==> src/rtl/mfsk_frame_modulator.sv <==
// Continuous-phase M-FSK frame modulator: Costas sync / data / sync / data / sync,
// each tone held for SAMPLES_PER_SYM strobes, emitting the running phase word.
module mfsk_frame_modulator #(
  parameter int TONE_BITS       = 3,
  parameter int PHASE_W         = 24,
  parameter int SYNC_LEN        = 7,
  parameter int DATA_LEN        = 29,
  parameter int SAMPLES_PER_SYM = 1920,
  parameter logic [SYNC_LEN*TONE_BITS-1:0] COSTAS = {3'd3, 3'd1, 3'd4, 3'd0, 3'd6, 3'd5, 3'd2}
) (
  input  logic                 clk,
  input  logic                 reset,
  input  logic                 sample_en,
  input  logic                 start,
  input  logic                 abort,
  input  logic [PHASE_W-1:0]   base_fcw,
  input  logic [PHASE_W-1:0]   tone_fcw,
  input  logic                 sym_valid,
  input  logic [TONE_BITS-1:0] sym_data,
  output logic                 sym_ready,
  output logic                 busy,
  output logic                 done,
  output logic                 out_valid,
  output logic [TONE_BITS-1:0] tone_out,
  output logic [PHASE_W-1:0]   phase_out,
  output logic                 underrun
);
  localparam int FRAME_LEN = 3*SYNC_LEN + 2*DATA_LEN;
  localparam int SYM_W     = $clog2(FRAME_LEN);
  localparam int SC_W      = (SAMPLES_PER_SYM > 1) ? $clog2(SAMPLES_PER_SYM) : 1;
  localparam int FC_W      = $clog2(2*DATA_LEN + 1);
  localparam int OFF_W     = (SYNC_LEN > 1) ? $clog2(SYNC_LEN) : 1;
  localparam int SYNC2     = SYNC_LEN + DATA_LEN;
  localparam int SYNC3     = 2*SYNC_LEN + 2*DATA_LEN;

  typedef enum logic {IDLE, RUN} state_t;

  state_t               state_q, state_d;
  logic [PHASE_W-1:0]   base_q, base_d, step_q, step_d, acc_q, acc_d;
  logic [SYM_W-1:0]     sym_idx_q, sym_idx_d;
  logic [SC_W-1:0]      samp_cnt_q, samp_cnt_d;
  logic [FC_W-1:0]      fetched_q, fetched_d;
  logic                 pref_full_q, pref_full_d;
  logic [TONE_BITS-1:0] pref_q, pref_d, cur_tone_q, cur_tone_d;
  logic                 underrun_q, underrun_d, done_q, done_d, out_valid_q, out_valid_d;
  logic [TONE_BITS-1:0] tone_out_q, tone_out_d;
  logic [PHASE_W-1:0]   phase_out_q, phase_out_d;

  logic [TONE_BITS-1:0] costas_lut [SYNC_LEN];
  logic                 is_sync, first_samp, load;
  logic [OFF_W-1:0]     sync_off;
  logic [TONE_BITS-1:0] sample_tone;

  for (genvar gi = 0; gi < SYNC_LEN; gi++) begin : g_costas
    assign costas_lut[gi] = COSTAS[(SYNC_LEN-1-gi)*TONE_BITS +: TONE_BITS];
  end

  always_comb begin
    is_sync  = 1'b0;
    sync_off = '0;
    if (sym_idx_q < SYM_W'(SYNC_LEN)) begin
      is_sync  = 1'b1;
      sync_off = OFF_W'(sym_idx_q);
    end else if (sym_idx_q >= SYM_W'(SYNC2) && sym_idx_q < SYM_W'(SYNC2 + SYNC_LEN)) begin
      is_sync  = 1'b1;
      sync_off = OFF_W'(sym_idx_q - SYM_W'(SYNC2));
    end else if (sym_idx_q >= SYM_W'(SYNC3)) begin
      is_sync  = 1'b1;
      sync_off = OFF_W'(sym_idx_q - SYM_W'(SYNC3));
    end
  end

  assign first_samp = (samp_cnt_q == '0);
  assign sym_ready  = (state_q == RUN) && !pref_full_q && (fetched_q < FC_W'(2*DATA_LEN));
  assign load       = sym_valid && sym_ready;

  // Data tone is chosen on the first sample and then held; a missing tone plays as 0.
  always_comb begin
    sample_tone = cur_tone_q;
    if (is_sync)         sample_tone = costas_lut[sync_off];
    else if (first_samp) sample_tone = pref_full_q ? pref_q : '0;
  end

  always_comb begin
    state_d     = state_q;
    base_d      = base_q;
    step_d      = step_q;
    acc_d       = acc_q;
    sym_idx_d   = sym_idx_q;
    samp_cnt_d  = samp_cnt_q;
    fetched_d   = fetched_q;
    pref_full_d = pref_full_q;
    pref_d      = pref_q;
    cur_tone_d  = cur_tone_q;
    underrun_d  = underrun_q;
    done_d      = 1'b0;
    out_valid_d = 1'b0;
    tone_out_d  = tone_out_q;
    phase_out_d = phase_out_q;
    case (state_q)
      IDLE: begin
        if (start) begin
          state_d     = RUN;
          base_d      = base_fcw;
          step_d      = tone_fcw;
          acc_d       = '0;
          sym_idx_d   = '0;
          samp_cnt_d  = '0;
          fetched_d   = '0;
          pref_full_d = 1'b0;
          underrun_d  = 1'b0;
        end
      end
      RUN: begin
        if (abort) begin
          state_d     = IDLE;
          pref_full_d = 1'b0;
        end else begin
          if (load) begin
            pref_d      = sym_data;
            pref_full_d = 1'b1;
            fetched_d   = fetched_q + FC_W'(1);
          end
          if (sample_en) begin
            if (!is_sync && first_samp) begin
              if (pref_full_q) pref_full_d = 1'b0;
              else             underrun_d  = 1'b1;
            end
            cur_tone_d  = sample_tone;
            acc_d       = acc_q + base_q + PHASE_W'(sample_tone) * step_q;
            out_valid_d = 1'b1;
            tone_out_d  = sample_tone;
            phase_out_d = acc_d;
            if (samp_cnt_q == SC_W'(SAMPLES_PER_SYM - 1)) begin
              samp_cnt_d = '0;
              if (sym_idx_q == SYM_W'(FRAME_LEN - 1)) begin
                state_d = IDLE;
                done_d  = 1'b1;
              end else begin
                sym_idx_d = sym_idx_q + SYM_W'(1);
              end
            end else begin
              samp_cnt_d = samp_cnt_q + SC_W'(1);
            end
          end
        end
      end
      default: state_d = IDLE;
    endcase
  end

  always_ff @(posedge clk or negedge reset) begin
    if (!reset) begin
      state_q     <= IDLE;
      base_q      <= '0;
      step_q      <= '0;
      acc_q       <= '0;
      sym_idx_q   <= '0;
      samp_cnt_q  <= '0;
      fetched_q   <= '0;
      pref_full_q <= 1'b0;
      pref_q      <= '0;
      cur_tone_q  <= '0;
      underrun_q  <= 1'b0;
      done_q      <= 1'b0;
      out_valid_q <= 1'b0;
      tone_out_q  <= '0;
      phase_out_q <= '0;
    end else begin
      state_q     <= state_d;
      base_q      <= base_d;
      step_q      <= step_d;
      acc_q       <= acc_d;
      sym_idx_q   <= sym_idx_d;
      samp_cnt_q  <= samp_cnt_d;
      fetched_q   <= fetched_d;
      pref_full_q <= pref_full_d;
      pref_q      <= pref_d;
      cur_tone_q  <= cur_tone_d;
      underrun_q  <= underrun_d;
      done_q      <= done_d;
      out_valid_q <= out_valid_d;
      tone_out_q  <= tone_out_d;
      phase_out_q <= phase_out_d;
    end
  end

  assign busy      = (state_q == RUN);
  assign done      = done_q;
  assign out_valid = out_valid_q;
  assign tone_out  = tone_out_q;
  assign phase_out = phase_out_q;
  assign underrun  = underrun_q;
endmodule

==> config.mk <==
export PLATFORM = asap7
export DESIGN_NAME = mfsk_frame_modulator
export DESIGN_NICKNAME = d
export VERILOG_FILES = /design/src/rtl/mfsk_frame_modulator.sv
export SDC_FILE = /design/constraint.sdc
export NUM_CORES = 1
export LEC_CHECK = 0
export BUFFER_PORTS_ARGS = -buffer_cell BUFx2_ASAP7_75t_R
export CAP_MARGIN = 20
export CORE_MARGIN = 1.2
export CORE_UTILIZATION = 35
export CORNER = TC
export CTS_CLUSTER_SIZE = 24
export DETAILED_ROUTE_END_ITERATION = 10
export GPL_TIMING_DRIVEN = 0
export PLACE_DENSITY = 0.55
export SLEW_MARGIN = 20
export SYNTH_ARGS = -nofsm -noshare
export SYNTH_HDL_FRONTEND = slang
export SYNTH_SLANG_ARGS = --single-unit
==> constraint.sdc <==
# times in ps, capacitances in fF
create_clock -name clk -period 1078 [get_ports clk]
set_clock_uncertainty 20 [all_clocks]
set_input_delay 53.9 -clock clk [delete_from_list [all_inputs] [get_ports clk]]
set_output_delay 53.9 -clock clk [all_outputs]
set_load 10 [all_outputs]
==> metrics.txt, run 1 <==
largest stage delay on the critical path 90 ps; Main synth FF type DFFASRHQNx1; reg-to-reg endpoint acc_q[23]; MaxCap Viol Count 0; status completed; DRC viols 0; RD Place Congestion 0.5530; sequential area share after synthesis 35.93%; Buf/Inv on CP 6; clk root buf BUFx4; FF-to-FF setup slack 83 ps; kind of critical path register to register; DR vias/cell 6.559; Least-Margin Pin Slew 175.0 ps; Commonest cells post-synth INVx1, DFFASRHQNx1, NOR2x1; CTS tree done; fin crit share 92.32%; non-filler cells in the finished layout 1569; Die Y-Extent 22.27 um; Peak VDD IR 2984 uV; antenna diode count 0; worst min path class input port to register; most used cell, CP OA21x2; first-pass GRT wire length 5080 um; final wirelength 3258 um; RSZ-0062 raised after global routing no; number of global-route vias before repair 9457; pwr/cell area 7347 nW/um2; Layout fillers 2107; site row count 73; placed cells 1399; clk buf depth 2; Slew Limit Fails 0; CP Data Arrival Time 1041 ps; register bit total from synthesis 131; Vias 10290; largest net degree at the start of global routing 54; DR iter-0 viols 214; async set or reset register ratio after synthesis 100.0%; Reg clk slew, reported paths 15 ps; top cell type by total area after synthesis DFFASRHQNx1; total grt overflow 0; Hold Fails Final Rpt 0; drt pass-1 iters 4; DRT antenna net count 0; Worst slew margin 45.32%; critical path endpoint category register; worst skew pair latency 87 ps; WL/cell 2.076 um; most frequent cell after synthesis INVx1; top-area cell type share of the netlist area 35.93%; Setup TNS 0 ps; syn avg cell area 0.1337 um2; cells after synthesis 1034; Initial Util 35.38%; dominant cells by area after synthesis DFFASRHQNx1, FAx1, NOR2x1, AO21x1, INVx1; fraction of layout cells with a size suffix above 1 35.63%; Startpoint Class register; worst-path maximum fanout 10; Detail Placement HPWL 2548 um; Top delay family on crit path compound AO/OA/AOI/OAI gates; Synth Cell Area 138.2 um2; Lkg Pwr 121.0 nW; Num CTS Buffers 17; CP required 1124 ps; CP endpoint acc_q[23]; Die Area 496.0 um2; IO Pins 89; Num Clock Sinks 131; Synth cell types 43; WP depth 25; Die W 22.27 um; Final setup viols 0; Worst Setup SP sym_idx_q[2]; Worst R2R Start sym_idx_q[2]; length in cells of the worst reg-to-reg path 25; Period minus WS final 995.2 ps; nets 1529; Total GRT Usage 8.047%; htree depth 4; Crit-path slowest cell FAx1; Buffers on Ports 87; Layout area overhead 23.30%; core area 390.6 um2; Yosys warnings 1; Fmax achieved 1.005 GHz
stage by stage:
stage	total power [mW]	setup slack, ps	utilization (%)	hold slack, ps	instance area (um2)
after floorplan	0.9808	170.7	-	12.74	143.9
after global placement	1.091	91.41	39.55	36.26	154.5
after detailed placement	1.095	84.97	39.79	36.75	155.4
after CTS	1.256	82.35	43.59	0.2355	170.3
after global routing	1.303	55.28	43.63	0.8340	170.4
final	1.252	82.75	43.63	4.870	170.4
where the power goes:
part / leakage, nW / switching (mW) / total (mW) / internal, mW
logic: 92.6 / 0.490 / 0.911 / 0.421
clock network: 7.00 / 0.0651 / 0.146 / 0.0811
registers: 21.4 / 0.0263 / 0.195 / 0.168
total: 121 / 0.582 / 1.25 / 0.670
cells in the final DEF, fill, tap and decap left out, drive strengths merged, types with 22 or more instances in the layout:
cell type / Yosys / final
INV: 178 / 189
AND3: 48 / 48
OAI21: 22 / 22
OR2: 28 / 28
XOR2: 26 / 26
AO21: 97 / 97
DFFASRHQN: 131 / 131
FA: 62 / 62
AND2: 30 / 30
TIEHI: 1 / 131
NOR2: 110 / 110
BUF: 49 / 297
OR3: 32 / 32
NAND2: 37 / 37
OA21: 37 / 37
XNOR2: 37 / 37
metal layers:
metal	vias to the layer above	wire length [um]	global-route usage, %
M2	5937	1438	20.18
M3	474	1537	15.46
M1	3819	-	-
M6	0	0	0
M4	61	205	1.811
M5	0	75	1.893
M7	-	0	0
cells by family (layout without fill, tap and decap cells):
kind of cell	count (synthesis)	after routing	share of synthesized area, %
other cells	1	131	0.03165
simple gates	325	325	21.37
buf+inv	227	486	8.661
fa+ha+maj	82	82	11.06
compound gates	205	205	15.61
flops	131	131	35.93
xor+xnor	63	63	7.332
cell type report:
cell class                 instances  area, um2  area share, %
tie                              131      5.730          3.362
buffer                            49      4.170          2.447
sequential                       131      49.66          29.14
inverter                         178      7.800          4.577
clock inverter                    11     0.9185         0.5390
clock buffer                      21      4.024          2.361
timing repair buffer             227      17.32          10.16
multi-input combinational        675      76.53          44.91
tap                              146      4.257          2.498
state kept, by name (all words and copies together) (netlist names):
name	flops
samp_cnt_q	11
pref_full_q	1
sym_idx_q	7
done	1
busy	1
phase_out	24
pref_q	3
base_q	24
out_valid	1
step_q	24
fetched_q	6
acc_q	24
underrun	1
tone_out	3
worst reg2reg max path: stages (launching register included):
cell and delay [ps]:
DFFASRHQNx1 60, BUFx6f 25, AND2x2 21, OR3x1 34
OA21x2 28, BUFx6f 21, OA211x2 42, OR2x2 30
BUFx2 39, BUFx2 51, NOR2x1 25, FAx1 47
INVx1 19, FAx1 46, INVx1 19, FAx1 90
OA211x2 68, AO21x1 26, OR4x1 45, OA21x2 33
OA21x2 32, OR4x1 38, AND3x1 26, OA21x2 31
XNOR2x2 33, AO32x1 25
what timing repair did:
action,in CTS,in global routing
hold endpoints to repair,85,3
endpoints found under the setup margin,0,0
setup buffers,0,0
gates resized for setup,0,0
hold buffers,136,2
how the worst min path moves through the flow:
stage / from / to / slack, ps / cells past startpoint
after floorplan: reset / acc_q[0] / 13 / 0
after global placement: acc_q[22] / acc_q[22] / 36 / 1
after detailed placement: acc_q[22] / acc_q[22] / 37 / 1
after CTS: base_fcw[8] / base_q[8] / 0.2 / 4
after global routing: start / base_q[0] / 0.8 / 3
final: sample_en / acc_q[2] / 5 / 3
Note: power is estimated with default switching activity, not from simulation.
==> run 2, diff against run 1 <==
ABC_AREA = 1   (was unset)
PLACE_DENSITY = 0.56   (was 0.55)
==> metrics.txt, run 2 <==
largest net degree at the start of global routing 53; fin crit share 90.60%; kind of critical path register to register; Period minus WS final 976.7 ps; setup repair bufs after CTS 0; Die W 21.88 um; PostCTS Resize Cnt 0; worst min path class input port to register; most common cell after layout, fill and taps aside BUFx2; Hold Fails Final Rpt 0; Num Clock Sinks 131; Yosys warnings 1; Layout fillers 1970; Detail Placement HPWL 2352 um; sequential area share after synthesis 37.40%; pwr/cell area 7734 nW/um2; IO Pins 89; cells after synthesis 1037; fraction of layout cells with a size suffix above 1 28.56%; Startpoint Class register; WL M3 1554 um; Synth Cell Area 132.8 um2; CP Data Arrival Time 1034 ps; RSZ-0062 raised after global routing no; Buffers on Ports 87; antenna diode count 0; top cell type by total area after synthesis DFFASRHQNx1; Reg clk slew, reported paths 16 ps; Main synth FF type DFFASRHQNx1; site row count 71; Die Area 478.6 um2; CTS tree done; drt pass-1 iters 4; placed cells 1398; Die Y-Extent 21.88 um; critical path endpoint category register; htree depth 4; MaxCap Viol Count 0; Fmax achieved 1.024 GHz; Vias 9871; Crit-path slowest cell DFFASRHQNx1; Num CTS Buffers 17; DRT antenna net count 0; Layout area overhead 24.50%; worst-path maximum fanout 10; most used cell, CP INVx1; register bit total from synthesis 131; largest stage delay on the critical path 88 ps; nets 1531; total grt overflow 0; non-filler cells in the finished layout 1567; clk root buf BUFx4; Setup TNS 0 ps; Min Hold Slack 5.707 ps; DR iter-0 viols 191; WL/cell 1.950 um; most frequent cell after synthesis INVx1; WL M4 202 um; Least-Margin Pin Slew 151.9 ps; Slew Limit Fails 0; clk buf depth 2; DR vias/cell 6.299; first-pass GRT wire length 4836 um; status completed; core area 371.6 um2; Final setup viols 0; syn avg cell area 0.1280 um2; Worst slew margin 52.54%; Peak VDD IR 2596 uV; top-area cell type share of the netlist area 37.40%; Lkg Pwr 113.7 nW; WL M2 1229 um; CP required 1136 ps; number of global-route vias before repair 9301; async set or reset register ratio after synthesis 100.0%; Synth cell types 35; Commonest cells post-synth INVx1, NOR2x1, AO21x1; final wirelength 3056 um; worst skew pair latency 87 ps; Initial Util 35.73%; dominant cells by area after synthesis DFFASRHQNx1, NOR2x1, FAx1, AO21x1, INVx1; most frequent cells in the layout BUFx2, INVx1, NOR2x1, AO21x1; DRC viols 0; RD Place Congestion 0.5571; Total GRT Usage 7.971%
run 2: where the power goes:
part	total, mW	switching (mW)	internal, mW
Sequential	0.197	0.0268	0.170
Combinational	0.925	0.538	0.386
Clock	0.157	0.0636	0.0934
run 2: cell type report:
cell class | count | area, um2 | area share, %
multi-input cells | 644 | 70.30 | 42.53
inverters | 226 | 9.929 | 6.006
clock inverters | 8 | 0.7436 | 0.4498
clock buffers | 24 | 4.709 | 2.849
flip-flops and latches | 131 | 49.66 | 30.04
repair buffers | 226 | 17.25 | 10.43
tie cells | 131 | 5.730 | 3.466
well taps | 142 | 4.141 | 2.505
plain buffers | 35 | 2.843 | 1.720
run 2: path summary, 6_finish.rpt:
| path | startpoint | end | slack (ps) | cells past startpoint |
|---|---|---|---|---|
| worst max-delay path | sym_idx_q[4] | phase_out[19] | 101 | 34 |
| worst max register to register | sym_idx_q[4] | phase_out[19] | 101 | 34 |
| worst min-delay path | tone_fcw[10] | step_q[10] | 6 | 4 |
| max in group asynchronous | reset | step_q[2] | 949 | 5 |
| min in group asynchronous | reset | step_q[18] | 15 | 5 |
| worst min register to register | acc_q[14] | acc_q[14] | 36 | 1 |
run 2: timing repair:
item | CTS | global route
setup endpoints to repair | 0 | 0
hold buffers | 130 | 7
hold endpoints to repair | 89 | 7
run 2: cell families after synthesis:
| kind of cell | count (synthesis) | synth area share [%] |
|---|---|---|
| xor+xnor | 35 | 4.228 |
| fa+ha+maj | 64 | 9.729 |
| other cells | 1 | 0.03294 |
| buf+inv | 261 | 9.619 |
| compound gates | 234 | 17.83 |
| simple gates | 311 | 21.16 |
| flops | 131 | 37.40 |
run 2: through the flow:
| step | util (%) | total power [mW] | cell area, um2 | worst slack [ps] |
|---|---|---|---|---|
| floorplan | - | 1.016 | 138.5 | 190.9 |
| global placement | 40.08 | 1.107 | 148.9 | 101.3 |
| detailed placement | 40.33 | 1.114 | 149.9 | 104.2 |
| CTS | 44.34 | 1.284 | 164.8 | 103.1 |
| global route | 44.48 | 1.335 | 165.3 | 55.96 |
| finish | 44.48 | 1.278 | 165.3 | 101.3 |
run 2: critical path, delay by kind of cell, from the launching register on:
| kind | cells | cell delay (ps) |
|---|---|---|
| compound gates | 8 | 172 |
| fa+ha+maj | 3 | 156 |
| buf+inv | 10 | 224 |
| flops | 1 | 88 |
| simple gates | 13 | 296 |
run 2: per-layer routing:
layer	vias up	GRT usage [%]	part of all wire, %
M5	0	1.808	2.3
M6	0	0	0
M3	390	16.19	51
M7	-	0	0
M2	5718	18.88	40
M4	68	2.000	6.6
M1	3695	-	-
==> run 3, diff against run 2 <==
PLACE_DENSITY = 0.59   (was 0.56)
==> metrics.txt, run 3 (same netlist as run 2, synthesis figures left out) <==
kind of critical path register to register; most common cell after layout, fill and taps aside BUFx2; RD Place Congestion 0.5634; Least-Margin Pin Slew 119.7 ps; clk buf depth 2; Die Y-Extent 21.88 um; Pwr Total 1.279 mW; Slew Limit Fails 0; placed cell areas 150.2 um2; Fmax achieved 1.026 GHz; worst-path maximum fanout 10; Total GRT Usage 7.799%; Startpoint Class register; worst skew pair latency 86 ps; Period minus WS final 974.5 ps; WL M4 253 um; htree depth 4; Initial Util 35.73%; Hold Fails Final Rpt 0; length in cells of the worst reg-to-reg path 34; number of global-route vias before repair 9245; final wirelength 3030 um; MaxCap Viol Count 0; clk root buf BUFx4; Top delay family on crit path simple AND/OR/NAND/NOR gates; Die W 21.88 um; WL M3 1546 um; Lkg Pwr 114.0 nW; WP depth 34; Buf/Inv on CP 10; Buffers on Ports 87; Worst slew margin 62.59%; fraction of layout cells with a size suffix above 1 28.36%; WHS Path Cells 4; largest stage delay on the critical path 88 ps; PostCTS Resize Cnt 0; status completed; Peak VDD IR 3290 uV; CP Data Arrival Time 1032 ps; Crit-path slowest cell DFFASRHQNx1; Vias 9811; total grt overflow 0; fin crit share 90.40%; Final setup viols 0; IO Pins 89; nets 1527; DR vias/cell 6.277; Layout area overhead 24.56%; most frequent cells in the layout BUFx2, INVx1, NOR2x1, AO21x1; site row count 71; drt pass-1 iters 3; CTS tree done; DR iter-0 viols 217; critical path endpoint category register; most used cell, CP INVx1; WL/cell 1.939 um; DRT antenna net count 0; CP required 1136 ps; DRC viols 0; Num CTS Buffers 17; Reg clk slew, reported paths 15 ps; RSZ-0062 raised after global routing no; worst min path class input port to register; antenna diode count 0; Num Clock Sinks 131; largest net degree at the start of global routing 47; WL M2 1160 um; Detail Placement HPWL 2343 um; core area 371.6 um2; Die Area 478.6 um2; pwr/cell area 7734 nW/um2; Setup TNS 0 ps; first-pass GRT wire length 4738 um; post-route cell area 165.4 um2
==> run 3: final cells by class <==
cell class	instances	area [um2]
Sequential cell	131	49.66
Timing Repair Buffer	222	17.20
Buffer	35	2.843
Tap cell	142	4.141
Multi-Input combinational cell	644	70.30
Inverter	226	9.929
Clock buffer	28	5.234
Clock inverter	4	0.3499
Fill cell	1981	206.2
Tie cell	131	5.730
==> run 3: worst reg2reg max path, delay by kind of cell, from the launching register on <==
| kind | cells | stage delay [ps] |
|---|---|---|
| AO/OA/AOI/OAI | 8 | 172 |
| adder cells (fa/ha/maj) | 3 | 156 |
| buffers and inverters | 10 | 227 |
| flip-flops | 1 | 88 |
| AND/OR/NAND/NOR | 13 | 304 |
==> run 3: repair_timing <==
| item | CTS | global route |
|---|---|---|
| setup buffers | 0 | 0 |
| hold buffers | 125 | 7 |
| endpoints found under the hold margin | 157 | 7 |
==> run 3: path summary, 6_finish.rpt <==
kind / startpoint / endpoint / slack (ps)
worst max-delay path: sym_idx_q[4] / acc_q[19] / 104
worst min-delay path: base_fcw[23] / base_q[23] / 4
worst max register to register: sym_idx_q[4] / acc_q[19] / 104
worst min register to register: acc_q[14] / acc_q[14] / 36
max in group asynchronous: reset / fetched_q[1] / 881
min in group asynchronous: reset / base_q[15] / 16
==> run 3: through the flow <==
step / hold WS (ps) / util, % / worst slack, ps / instances
5_1_grt: 0.1004 / 44.51 / 49.67 / 1563
4_1_cts: 0.4255 / 44.37 / 100.4 / 1556
6_report: 4.141 / 44.51 / 103.5 / 1563
3_5_place_dp: 36.28 / 40.41 / 103.5 / 1399
3_3_place_gp: 35.96 / 40.08 / 107.4 / 1396
2_1_floorplan: 12.74 / - / 190.9 / 1167
==> run 3: power breakdown <==
group	total (mW)	switching (mW)	internal, mW	leakage [nW]
logic	0.923	0.537	0.386	84.7
registers	0.196	0.0264	0.170	21.2
clock network	0.160	0.0598	0.0999	8.07
==> run 3: routing by layer <==
metal / track usage [%] / vias to the layer above / share of wire, %
M5: 1.549 / 0 / 2.3
M2: 18.24 / 5570 / 38
M6: 0 / 0 / 0
M7: 0 / - / 0
M4: 1.968 / 62 / 8.3
M3: 16.19 / 491 / 51
M1: - / 3688 / -
